<file path="src/rtl/sobel_pkg.sv">
// Shared definitions for the grayscale->padding->sobel stream pipeline and its frame sequencer.
package sobel_pkg;

  localparam int unsigned DEF_IMG_WIDTH  = 32'd720;
  localparam int unsigned DEF_IMG_HEIGHT = 32'd540;

  typedef enum logic [1:0] {
    ST_IDLE  = 2'd0,
    ST_RUN   = 2'd1,
    ST_DONE  = 2'd2,
    ST_ERROR = 2'd3
  } frame_state_t;

  function automatic int unsigned npix(input int unsigned width, input int unsigned height);
    return width * height;
  endfunction

endpackage

</file>
<file path="src/rtl/sobel_rd_skid.sv">
// Two-entry skid buffer between the 1-cycle-latency input memory and the pipeline input FIFO.
// Credit tracks free slots minus the read still in flight, so the memory never overruns it.
module sobel_rd_skid #(
  parameter int unsigned RGB_DWIDTH = 24
) (
  input  logic                  clock,
  input  logic                  reset,
  input  logic                  flush,
  input  logic                  rd_issue,
  input  logic [RGB_DWIDTH-1:0] rd_data,
  input  logic                  pop,
  output logic [RGB_DWIDTH-1:0] head,
  output logic                  empty,
  output logic                  credit
);

  logic [RGB_DWIDTH-1:0] mem_r [2];
  logic                  wr_ptr_r;
  logic                  rd_ptr_r;
  logic [1:0]            count_r;
  logic                  inflight_r;
  logic [2:0]            used_s;
  logic [2:0]            avail_s;

  // A pop in the same cycle frees a slot in time for the read issued now.
  assign used_s  = {1'b0, count_r} + {2'b00, inflight_r};
  assign avail_s = 3'd2 + {2'b00, pop};
  assign credit  = (used_s < avail_s);
  assign empty   = (count_r == 2'd0);
  assign head    = mem_r[rd_ptr_r];

  // Storage, pointers, occupancy and in-flight flag; flush drops any landing read.
  always_ff @(posedge clock) begin
    if (reset || flush) begin
      mem_r[0]   <= {RGB_DWIDTH{1'b0}};
      mem_r[1]   <= {RGB_DWIDTH{1'b0}};
      wr_ptr_r   <= 1'b0;
      rd_ptr_r   <= 1'b0;
      count_r    <= 2'd0;
      inflight_r <= 1'b0;
    end else begin
      inflight_r <= rd_issue;
      if (inflight_r) begin
        mem_r[wr_ptr_r] <= rd_data;
        wr_ptr_r        <= ~wr_ptr_r;
      end
      if (pop) begin
        rd_ptr_r <= ~rd_ptr_r;
      end
      case ({inflight_r, pop})
        2'b10:   count_r <= count_r + 2'd1;
        2'b01:   count_r <= count_r - 2'd1;
        default: count_r <= count_r;
      endcase
    end
  end

endmodule

</file>
<file path="src/rtl/sobel_frame_ctrl.sv">
// Frame sequencer: streams one RGB frame from input memory into the sobel pipeline and
// drains the pipeline output into output memory, flagging done or a stall timeout.
module sobel_frame_ctrl
  import sobel_pkg::*;
#(
  parameter int unsigned IMG_WIDTH      = DEF_IMG_WIDTH,
  parameter int unsigned IMG_HEIGHT     = DEF_IMG_HEIGHT,
  parameter int unsigned RGB_DWIDTH     = 24,
  parameter int unsigned SOBEL_DWIDTH   = 8,
  parameter int unsigned ADDR_WIDTH     = 20,
  parameter int unsigned TIMEOUT_CYCLES = 4096
) (
  input  logic                    clock,
  input  logic                    reset,
  input  logic                    start,
  input  logic                    abort,
  output logic                    busy,
  output logic                    done,
  output logic                    error,
  output logic [ADDR_WIDTH-1:0]   in_rd_addr,
  output logic                    in_rd_en,
  input  logic [RGB_DWIDTH-1:0]   in_rd_data,
  output logic                    fifo_in_wr_en,
  output logic [RGB_DWIDTH-1:0]   fifo_in_din,
  input  logic                    fifo_in_full,
  output logic                    fifo_out_rd_en,
  input  logic [SOBEL_DWIDTH-1:0] fifo_out_dout,
  input  logic                    fifo_out_empty,
  output logic                    out_wr_en,
  output logic [ADDR_WIDTH-1:0]   out_wr_addr,
  output logic [SOBEL_DWIDTH-1:0] out_wr_data
);

  localparam int unsigned         NPIX     = npix(IMG_WIDTH, IMG_HEIGHT);
  localparam int unsigned         TW       = $clog2(TIMEOUT_CYCLES) + 1;
  localparam logic [ADDR_WIDTH-1:0] NPIX_A = ADDR_WIDTH'(NPIX);
  localparam logic [ADDR_WIDTH-1:0] LAST_A = ADDR_WIDTH'(NPIX - 1);
  localparam logic [ADDR_WIDTH-1:0] ONE_A  = ADDR_WIDTH'(1);
  localparam logic [ADDR_WIDTH-1:0] ZERO_A = ADDR_WIDTH'(0);
  localparam logic [TW-1:0]       TMO_LAST = TW'(TIMEOUT_CYCLES - 2);
  localparam logic [TW-1:0]       ONE_T    = TW'(1);
  localparam logic [TW-1:0]       ZERO_T   = TW'(0);

  frame_state_t          state_r;
  logic                  busy_r;
  logic                  done_r;
  logic                  error_r;
  logic [ADDR_WIDTH-1:0] rd_cnt_r;
  logic [ADDR_WIDTH-1:0] out_cnt_r;
  logic [TW-1:0]         timer_r;

  logic                  run_s;
  logic                  start_ok_s;
  logic                  flush_s;
  logic                  rd_s;
  logic                  push_s;
  logic                  pop_s;
  logic                  credit_s;
  logic                  skid_empty_s;
  logic [RGB_DWIDTH-1:0] skid_head_s;

  assign run_s      = (state_r == ST_RUN);
  assign start_ok_s = start && !abort && !run_s;
  assign flush_s    = abort || start_ok_s;
  assign rd_s       = run_s && (rd_cnt_r < NPIX_A) && credit_s;
  assign push_s     = run_s && !skid_empty_s && !fifo_in_full;
  assign pop_s      = run_s && !fifo_out_empty;

  assign busy           = busy_r;
  assign done           = done_r;
  assign error          = error_r;
  assign in_rd_en       = rd_s;
  assign in_rd_addr     = rd_cnt_r;
  assign fifo_in_wr_en  = push_s;
  assign fifo_in_din    = push_s ? skid_head_s : {RGB_DWIDTH{1'b0}};
  assign fifo_out_rd_en = pop_s;
  assign out_wr_en      = pop_s;
  assign out_wr_addr    = out_cnt_r;
  assign out_wr_data    = pop_s ? fifo_out_dout : {SOBEL_DWIDTH{1'b0}};

  sobel_rd_skid #(
    .RGB_DWIDTH (RGB_DWIDTH)
  ) u_skid (
    .clock    (clock),
    .reset    (reset),
    .flush    (flush_s),
    .rd_issue (rd_s),
    .rd_data  (in_rd_data),
    .pop      (push_s),
    .head     (skid_head_s),
    .empty    (skid_empty_s),
    .credit   (credit_s)
  );

  // Frame FSM with its address counters, stall watchdog and status flags.
  always_ff @(posedge clock) begin
    if (reset || abort) begin
      state_r   <= ST_IDLE;
      busy_r    <= 1'b0;
      done_r    <= 1'b0;
      error_r   <= 1'b0;
      rd_cnt_r  <= ZERO_A;
      out_cnt_r <= ZERO_A;
      timer_r   <= ZERO_T;
    end else begin
      case (state_r)
        ST_RUN: begin
          if (rd_s) begin
            rd_cnt_r <= rd_cnt_r + ONE_A;
          end
          if (pop_s) begin
            out_cnt_r <= out_cnt_r + ONE_A;
            timer_r   <= ZERO_T;
          end else begin
            timer_r <= timer_r + ONE_T;
          end
          // The watchdog fires as the timer steps onto TIMEOUT_CYCLES-1.
          if (pop_s && (out_cnt_r == LAST_A)) begin
            state_r <= ST_DONE;
            busy_r  <= 1'b0;
            done_r  <= 1'b1;
          end else if (!pop_s && (timer_r == TMO_LAST)) begin
            state_r <= ST_ERROR;
            busy_r  <= 1'b0;
            error_r <= 1'b1;
          end else begin
            state_r <= ST_RUN;
          end
        end
        ST_IDLE, ST_DONE, ST_ERROR: begin
          if (start) begin
            state_r   <= ST_RUN;
            busy_r    <= 1'b1;
            done_r    <= 1'b0;
            error_r   <= 1'b0;
            rd_cnt_r  <= ZERO_A;
            out_cnt_r <= ZERO_A;
            timer_r   <= ZERO_T;
          end else begin
            state_r <= state_r;
          end
        end
        default: begin
          state_r <= ST_IDLE;
          busy_r  <= 1'b0;
          done_r  <= 1'b0;
          error_r <= 1'b0;
        end
      endcase
    end
  end

endmodule

</file>
<file path="config.mk">
export PLATFORM = ihp-sg13g2
export DESIGN_NAME = sobel_frame_ctrl
export DESIGN_NICKNAME = d
export VERILOG_FILES = /design/src/rtl/sobel_pkg.sv /design/src/rtl/sobel_rd_skid.sv /design/src/rtl/sobel_frame_ctrl.sv
export SDC_FILE = /design/constraint.sdc
export NUM_CORES = 1
export LEC_CHECK = 0
export ABC_AREA = 0
export BUFFER_PORTS_ARGS = -buffer_cell sg13g2_buf_4
export CAP_MARGIN = 25
export CORE_ASPECT_RATIO = 0.6
export CORE_MARGIN = 35
export CORE_UTILIZATION = 45
export DETAILED_ROUTE_END_ITERATION = 7
export PLACE_DENSITY = 0.66
export SETUP_SLACK_MARGIN = 0.3
export SLEW_MARGIN = 30
export SYNTH_ARGS = -nofsm -noshare
export SYNTH_HDL_FRONTEND = slang
export SYNTH_SLANG_ARGS = --single-unit
</file>
<file path="constraint.sdc">
create_clock -name clock -period 2.2 [get_ports clock]
set_clock_uncertainty 0.15 [all_clocks]
set_input_delay 0.44 -clock clock [delete_from_list [all_inputs] [get_ports clock]]
set_output_delay 0.44 -clock clock [all_outputs]
set_load 0.1 [all_outputs]
</file>
==> results of run 1 <==
==> synth_stat cells, types with 12 or more instances <==
master and n:
nor2_1 65, a21oi_1 55, a22oi_1 49, nor3_1 13, inv_1 78, nor2b_1 31, o21ai_1 22, nand4_1 21
and2_1 23, a21o_1 12, buf_1 23, dfrbpq_1 112, nand2_1 26, xnor2_1 12, nand3_1 39, buf_2 19
==> stage by stage <==
stage / setup slack, ps / instances / area (µm²)
6_report: 324 / 919 / 14300
2_1_floorplan: 58.1 / 774 / 11300
4_1_cts: 301 / 914 / 14000
3_3_place_gp: 229 / 892 / 13000
5_1_grt: 237 / 919 / 14300
3_5_place_dp: 196 / 892 / 13000
==> report_power, final <==
group          total (W)  internal, W  switching [W]
registers        0.00276      0.00276     0.00000219
logic           0.000172    0.0000642       0.000107
clock network    0.00165      0.00109       0.000564
total            0.00459      0.00391       0.000674
==> metal layers <==
layer / global-route usage / wire (µm) / up-vias
Metal3: 0.103 / 10800 / 64
Metal4: 0 / 273 / 0
Metal1: - / - / 2728
Metal5: 0 / 0 / -
Metal2: 0.146 / 12600 / 2217
==> logic make-up after synthesis <==
kind of cell              after synthesis  share of synthesized area
xor gates and xnor gates               19                     0.0262
buffers and inverters                 126                     0.0817
other                                   1                   0.000690
AOI/OAI and AO/OA                     142                      0.137
muxes                                   7                     0.0121
and+or+nand+nor                       256                      0.221
DFF                                   112                      0.521
==> worst max-delay path by stage <==
stage | depth (start not counted) | startpoint | endpoint
after floorplan | 5 | fifo_in_full | fifo_in_din[10]
after CTS | 7 | state_r[0] | fifo_in_din[13]
after detailed placement | 6 | fifo_in_full | fifo_in_din[4]
after global routing | 6 | state_r[0] | fifo_in_din[14]
final | 6 | state_r[0] | fifo_in_din[14]
after global placement | 6 | fifo_in_full | fifo_in_din[5]
==> cell usage in the layout (no fill, tap or decap), types with 5 or more instances in the layout <==
cell        n
mux2_1      7
nor2b_1    30
buf_1      41
a21oi_1    54
and2_1     15
and3_1      5
buf_16     16
nor4_1      7
inv_1      77
buf_2      11
o21ai_1    22
dfrbpq_1  110
and2_2      8
a22oi_1    49
nor2_1     44
nand3_1    39
buf_4      84
tiehi     112
nor2_2     21
a21o_1     12
nand4_1    21
nand2b_1    8
nor3_1     13
nand2_1    26
buf_8      41
nand3b_1    8
xnor2_1    12
xor2_1      7
==> state kept, by name, summed over array words and instances (netlist names), named ones only <==
name               count
timer_r               13
done                   1
u_skid.mem_r          48
in_rd_addr            20
state_r                2
u_skid.inflight_r      1
out_wr_addr           20
u_skid.count_r         2
busy                   1
u_skid.rd_ptr_r        1
error                  1
u_skid.wr_ptr_r        1
==> tightest hold or removal path: cells and delay by family (launching register included) <==
family | cells | cell delay (ps)
compound gates | 1 | 50
simple gates | 1 | 40
flops | 1 | 180
==> what timing repair did <==
action / 4_1_cts / 5_1_grt
hold endpoints to repair: 0 / 0
resized for setup: 38 / 47
setup endpoints to repair: 36 / 61
setup buffers: 5 / 5
pin swaps: 1 / 11
==> final cells by class <==
cell class / instances / area share
timing repair buffer: 176 / 0.179
sequential: 112 / 0.384
multi-input combinational: 424 / 0.298
inverter: 78 / 0.0298
clock buffer: 17 / 0.0524
tie: 112 / 0.0568
==> run metrics, run 1 <==
initial antenna violation count=0; Routed WL=23,700 µm; Reg2Reg Depth=9; Area contributors post-synth=dfrbpq_1, a22oi_1, a21oi_1; Mapped Cells=663; Tot GR Track Use=0.0613; synth warn=1; Hold Path Sink=error; Synth area leader=dfrbpq_1; antenna cells=0; Slew Limit Fails=0; Req. time, crit path=1610 ps; Worst Path Max Fanout=5; Tcrit/Tclk final=0.853; CTS H-tree depth=4; Max IR drop VDD=6370 µV; CP max stage cell=or2_2; R2R Setup Slk=460 ps; die width=267 µm; die height=188 µm; RSZ-0062 raised after global routing=yes; WS Path Type=reg2out; CORE AREA=0.0224 mm²; first-pass GRT wire length=36,500 µm; #FFs+latches synth=112; CP Capture Type=output pin; pins over their fanout limit=1; DP HPWL=19,100 µm; Max Cap Violations=0; critical path, cell by cell=nor2b_2 > nand2b_1 > or2_2 > buf_2 > nor2_1 > buf_8; critical path arrival=1290 ps; CTS tree=done; post-synthesis sequential area ratio=0.521; leakage=605 nW; FF-to-FF Start=state_r[0]; Die ar.=0.0504 mm²; Min-Delay Path Depth=2; count of buffer and inverter cells on the critical path=2; Num CTS Buffers=17; Detailed Route Iter0 Violations=249; Fin. Hold Viols=0; area growth from synthesis to layout=36.0%; Crit path max-delay family=simple AND/OR/NAND/NOR gates; Final Util=0.640; Power Density=321 mW/mm²; Hold Path Class=reg2reg; Worst-Margin Slew=405 ps; terminus of the critical flop-to-flop path=u_skid.mem_r[1][21]; nature of the critical path startpoint=register; clk root buf=buf_8; Port Buffers=116; Post-Syn Area per Cell=15.9 µm²; DR DRC count=0; drt via density=5.45; clock tree sinks=112; filler instances=1,135; clock slew at reported path FFs=30 ps; Vias=5,009; largest net degree at the start of global routing=17; GP Congestion=0.562; hold slack=154 ps; Rows=30; Max stage delay on crit path=230 ps; Top FF cell, synth=dfrbpq_1; Pre-antenna DRT Iters=4; Final #Nets=959; maximum operating frequency=533 MHz; setup TNS=0 ps; Tap Count=0; failing checks=max-fanout violations; IO Pins=117; Reg area=0.00549 mm²; Hold Crit Start=error; vias in the first global route=5,269; Power, Total=0.00459 W; Relative slew margins=0.838; post-synthesis cell area=0.0105 mm²; Final ANT Viol Nets=0; top-area cell type share of the netlist area=0.521; status=complete, but fails checks; maximum clock insertion buffer count=2; Synth cell types=31; Final Setup Violations=0; Clk Latency, worst-skew pair=300 ps; Final min period=1880 ps; initial core utilization=0.470; area occupied by multi-input gates=0.00427 mm²; WL/cell=25.8 µm; layout cell share with drive strength beyond 1=0.211; Post-CTS Hold Buffers=0; gr ovfl total=0
Power figures use the tool's default switching activity.
==> run 2: changes to the inputs <==
ABC_AREA = 1   (was 0)
==> run metrics, run 2 <==
layout cell share with drive strength beyond 1=0.215; failing checks=max-fanout violations; antenna cells=0; Int Pwr=0.00399 W; Max stage delay on crit path=200 ps; pins over their fanout limit=1; initial core utilization=0.477; Final min period=1880 ps; largest net degree at the start of global routing=17; Detailed Route Iter0 Violations=262; Worst-Margin Slew=496 ps; first-pass GRT wire length=36,600 µm; Critical Path End=fifo_in_wr_en; Metal3 Usage GRT=0.108; CP Capture Type=output pin; Die ar.=0.0489 mm²; Final Setup Violations=0; Levels on crit path=10; Relative slew margins=0.802; maximum operating frequency=531 MHz; switching share of power=0.150; filler instances=1,033; FF-to-FF Start=state_r[1]; Routed WL=24,000 µm; Max Cap Violations=0; compound-gate portion of the synthesized area=0.118; CORE AREA=0.0211 mm²; IO Pins=117; CTS H-tree depth=4; Reg with most FFs=u_skid.mem_r; main combinational cell family by area after synthesis=simple AND/OR/NAND/NOR gates; max reg flops=48; most frequent CP cell=buf_1; Placed Cells incl. Taps=934; Power, Total=0.00470 W; post-synthesis sequential area ratio=0.546; GP Congestion=0.539; clock power share=0.374; post-synthesis cell area=0.0101 mm²; worst setup margin=316 ps; WL/cell=24.2 µm; Metal4 Usage GRT=0.00106; Non-Filler Instances=991; Max IR drop VDD=12,500 µV; Synth area leader=dfrbpq_1; vias in the first global route=5,409; #FFs+latches synth=112; pre-CTS setup slack=214 ps; maximum clock insertion buffer count=2; Post-synth top cells=nand2_1, inv_1, dfrbpq_1; R2R Setup Slk=350 ps; CP max stage cell=dfrbpq_2; Power Density=330 mW/mm²; Slew Limit Fails=0; die width=263 µm; most frequent cells in the layout=nand2_1, inv_1, tiehi, dfrbpq_1, buf_4; busiest grt layer=Metal2; WS Path Type=reg2out; nature of the critical path startpoint=register; Tcrit/Tclk final=0.857; Req. time, crit path=1610 ps; status=complete, but fails checks; Rows=29; Port Buffers=116; synth warn=1; clock tree sinks=112; Metal2 usage=0.156; P_sw=0.000705 W; count of buffer and inverter cells on the critical path=8; die height=186 µm; simple-gate portion of the synthesized area=0.251; Mapped Cells=689; leakage=523 nW; initial antenna violation count=0; gr ovfl total=0; Synth cell types=28; Post-Syn Area per Cell=14.6 µm²; Tap Count=0; RSZ-0062 raised after global routing=yes; terminus of the critical flop-to-flop path=out_wr_addr[19]; Top FF cell, synth=dfrbpq_1; Clk Latency, worst-skew pair=300 ps; DR DRC count=0; Final #Nets=1,016; XOR/XNOR Fraction of Synth Area=0.00144; Logic pwr share=0.038; Hold Path Class=reg2reg; Area contributors post-synth=dfrbpq_1, nand2_1, inv_1; top-area cell type share of the netlist area=0.546; Final ANT Viol Nets=0; Num CTS Buffers=17; commonest non-fill, non-tap cell in the layout=nand2_1; CP startpoint=state_r[1]; DP HPWL=19,200 µm; most common cell in the netlist=nand2_1; CTS tree=done; Tot GR Track Use=0.0649; post-synthesis mux area share=0; Pre-antenna DRT Iters=4; Vias=5,147; Fin. Hold Viols=0; critical path, cell by cell=inv_4 > nand2_2 > nor3_2 > buf_1 > buf_1 > buf_1 > buf_1 > buf_2 > buf_8 > buf_16; drt via density=5.19; Reg2Reg Depth=13; clk root buf=buf_8; Crit path max-delay family=buffers and inverters; Worst Path Max Fanout=3; area growth from synthesis to layout=41.7%; clock slew at reported path FFs=30 ps; Flop pwr share=0.588; critical path arrival=1290 ps
-- run 2: changes by cell type after synthesis, moves of 12 or more --
cell     delta
nor3_1     +15
nand3_1    -15
buf_2      -16
and2_1     -18
o21ai_1    +39
nor2b_1    -16
a22oi_1    -49
nor2_1     -12
inv_1      +37
nand2_1   +120
-- run 2: cell type report --
type	instances	area [µm²]	area share
sequential	112	5500	0.386
multi-input combinational	435	3920	0.275
timing repair buffer	182	2490	0.175
clock buffer	32	858	0.0602
tie	112	813	0.0571
inverter	118	673	0.0472
-- run 2: cell families (layout without fill, tap and decap cells) --
| family | count (synthesis) | in the layout |
|---|---|---|
| buf+inv | 141 | 332 |
| simple gates | 307 | 307 |
| compound gates | 127 | 127 |
| xor+xnor | 1 | 1 |
| other cells | 1 | 112 |
| flops | 112 | 112 |
-- run 2: layer usage --
layer   routed length, µm  vias to the layer above  part of all wire
Metal1                  -                     2763                 -
Metal2              12700                     2278              0.53
Metal3              10800                      104              0.45
Metal4                555                        2             0.023
Metal5                  3                        -           0.00012
-- run 2: stage by stage --
step / TNS, ps / util / instance area [µm²] / hold WS, ps
after CTS: 0 / 0.662 / 14000 / 133
after global placement: 0 / 0.611 / 12900 / 129
final: 0 / 0.675 / 14200 / 142
after global routing: 0 / 0.675 / 14200 / 131
after detailed placement: 0 / 0.611 / 12900 / 140
after floorplan: -1160 / - / 11100 / 115
-- run 2: worst register-to-register path: cells and delay by family (launching register included) --
family / cells / stage delay (ps)
buffers and inverters: 3 / 230
flip-flops: 1 / 200
AND/OR/NAND/NOR: 10 / 1170
-- run 2: power by group through the flow --
stage	sequential [W]	clock, W	combinational, W
final	0.00276	0.00175	0.000179
after global placement	0.00279	0	0.000165
after CTS	0.00276	0.00178	0.000173
after global routing	0.00276	0.00186	0.000196
after floorplan	0.00280	0	0.0000903
after detailed placement	0.00279	0	0.000167
-- run 2: what timing repair did --
action                     CTS  global route
setup endpoints to repair   32            40
setup buffers               12            13
pin swaps                    6             7
resized for setup           21            27
hold buffers                 0             0
-- run 2: worst min path at each step --
| stage | startpoint | endpoint | slack [ps] | cells past startpoint |
|---|---|---|---|---|
| 6_report | u_skid.count_r[1] | u_skid.count_r[1] | 140 | 1 |
| 2_1_floorplan | timer_r[4] | timer_r[4] | 110 | 2 |
| 5_1_grt | in_rd_data[20] | u_skid.mem_r[0][20] | 130 | 3 |
| 3_5_place_dp | u_skid.mem_r[0][8] | u_skid.mem_r[0][8] | 140 | 2 |
| 3_3_place_gp | timer_r[4] | timer_r[4] | 130 | 2 |
| 4_1_cts | in_rd_data[14] | u_skid.mem_r[0][14] | 130 | 3 |
==> run 3: changes to the inputs <==
--- a/config.mk
+++ b/config.mk
@@ -15,5 +15,5 @@
 export PLACE_DENSITY = 0.66
 export SETUP_SLACK_MARGIN = 0.3
-export SLEW_MARGIN = 30
+export SLEW_MARGIN = 20
 export SYNTH_ARGS = -nofsm -noshare
 export SYNTH_HDL_FRONTEND = slang
==> constraint.sdc (replaced) <==
create_clock -name clock -period 2.2 [get_ports clock]
set_clock_uncertainty 0.15 [all_clocks]
set_input_delay 0 -clock clock [delete_from_list [all_inputs] [get_ports clock]]
set_output_delay 0 -clock clock [all_outputs]
set_load 0.1 [all_outputs]
==> run metrics, run 3 (synthesized netlist as in run 2, its figures left out) <==
largest net degree at the start of global routing=17; Die ar.=0.0489 mm²; Hold Crit Start=in_rd_data[15]; Routed WL=24,300 µm; Reg with most FFs=u_skid.mem_r; CP max stage cell=nand4_1; R2R Setup Slk=350 ps; DR DRC count=0; Max Cap Violations=0; RSZ-0062 raised after global routing=no; GP Congestion=0.534; Reg2Reg Depth=13; CP Capture Type=register; Tcrit/Tclk final=0.840; FF-to-FF Start=state_r[1]; Rows=29; initial core utilization=0.477; Fin. Hold Viols=0; Max stage delay on crit path=230 ps; most frequent cells in the layout=nand2_1, buf_4, inv_1, tiehi, dfrbpq_1; switching share of power=0.152; DRT Metal2 WL=12,900 µm; clk root buf=buf_8; die height=186 µm; maximum operating frequency=541 MHz; Logic pwr share=0.044; WS Path Type=reg2reg; WL/cell=24.1 µm; failing checks=max-fanout violations; Hold Path Class=in2reg; CTS H-tree depth=4; die width=263 µm; Final min period=1850 ps; Pre-antenna DRT Iters=5; Metal3 Wirelength=11,000 µm; pins over their fanout limit=1; Num CTS Buffers=17; Power Density=334 mW/mm²; first-pass GRT wire length=37,000 µm; layout cell share with drive strength beyond 1=0.182; area occupied by multi-input gates=0.00380 mm²; antenna cells=0; critical path, cell by cell=inv_4 > nand2_2 > buf_1 > nand2_2 > nand2_2 > nor4_2 > nand4_1 > nor3_2 > buf_2 > nand4_1 > nand2_1 > nand2_1 > nor2b_1; Detailed Route Iter0 Violations=204; Vias=5,200; filler instances=1,073; Worst Path Max Fanout=6; Min-Delay Path Depth=4; Max IR drop VDD=14,300 µV; status=complete, but fails checks; wire length on Metal4=319 µm; critical path arrival=1880 ps; Flop pwr share=0.583; maximum clock insertion buffer count=2; clock slew at reported path FFs=30 ps; vias in the first global route=5,360; P_sw=0.000722 W; Final Setup Violations=0; clock tree sinks=112; Final ANT Viol Nets=0; worst setup margin=353 ps; initial antenna violation count=0; Int Pwr=0.00402 W; drt via density=5.17; commonest non-fill, non-tap cell in the layout=nand2_1; Port Buffers=116; nature of the critical path startpoint=register; clock power share=0.372; Reg area=0.00550 mm²; IO Pins=117; pre-CTS setup slack=395 ps; DP HPWL=19,200 µm; setup TNS=0 ps; most frequent CP cell=nand2_2; Tot GR Track Use=0.0659; Tap Count=0; Req. time, crit path=2230 ps; Slew Limit Fails=0; Clk Latency, worst-skew pair=300 ps; area growth from synthesis to layout=41.1%; CTS tree=done; max reg flops=48; Relative slew margins=0.846; CORE AREA=0.0211 mm²; Final #Nets=1,030; Hold Path Sink=u_skid.mem_r[1][15]; gr ovfl total=0; leakage=516 nW; Worst-Margin Slew=387 ps; terminus of the critical flop-to-flop path=out_wr_addr[19]
[run 3: cell count changes in the layout (fill, tap and decap cells not counted), sizes merged]
cell,delta
dlygate4sd3,+30
buf,-16
[run 3: cell type report]
cell class	count	share of cell area
multi-input combinational	435	0.268
inverter	118	0.0469
clock buffer	32	0.0605
timing repair buffer	196	0.180
tie	112	0.0573
sequential	112	0.387
[run 3: power by group through the flow]
stage / clock (W) / sequential (W) / combinational [W]
after floorplan: 0 / 0.00280 / 0.0000902
after global placement: 0 / 0.00279 / 0.000167
after detailed placement: 0 / 0.00279 / 0.000168
after CTS: 0.00180 / 0.00276 / 0.000202
after global routing: 0.00187 / 0.00276 / 0.000228
final: 0.00176 / 0.00276 / 0.000210
[run 3: layer usage]
metal / track usage / up-vias / share of wire
Metal2: 0.160 / 2319 / 0.53
Metal4: 0.000177 / 6 / 0.013
Metal3: 0.109 / 80 / 0.45
Metal1: - / 2795 / -
Metal5: 0 / - / 0.0010
[run 3: worst max-delay path by stage]
stage	from	to	slack, ps	depth (start not counted)
after CTS	state_r[0]	in_rd_en	350	8
after detailed placement	state_r[0]	out_wr_addr[17]	400	10
after floorplan	state_r[1]	in_rd_addr[8]	160	13
after global placement	state_r[0]	out_wr_addr[19]	470	10
final	state_r[1]	out_wr_addr[19]	350	13
after global routing	state_r[1]	out_wr_addr[19]	240	13
[run 3: repair_timing]
action | CTS | global route
gates resized for setup | 1 | 4
setup endpoints to repair | 1 | 44
endpoints found under the hold margin | 68 | 0
pin swaps | 0 | 5
hold buffers | 30 | 0
setup buffers | 0 | 13
[run 3: per-stage QoR]
step | hold slack (ps) | power (W) | area [µm²] | cells | utilization
floorplan | -50.6 | 0.00289 | 11000 | 800 | -
global placement | 20.6 | 0.00296 | 12700 | 930 | 0.603
detailed placement | 23.8 | 0.00296 | 12700 | 930 | 0.603
CTS | 70.7 | 0.00476 | 14100 | 992 | 0.667
global route | 64.4 | 0.00486 | 14200 | 1005 | 0.672
finish | 95.0 | 0.00474 | 14200 | 1005 | 0.672
[run 3: critical path, delay by kind of cell, from the launching register on]
kind	cells	cell delay [ps]
and+or+nand+nor	10	1130
buffers and inverters	3	240
DFF	1	190
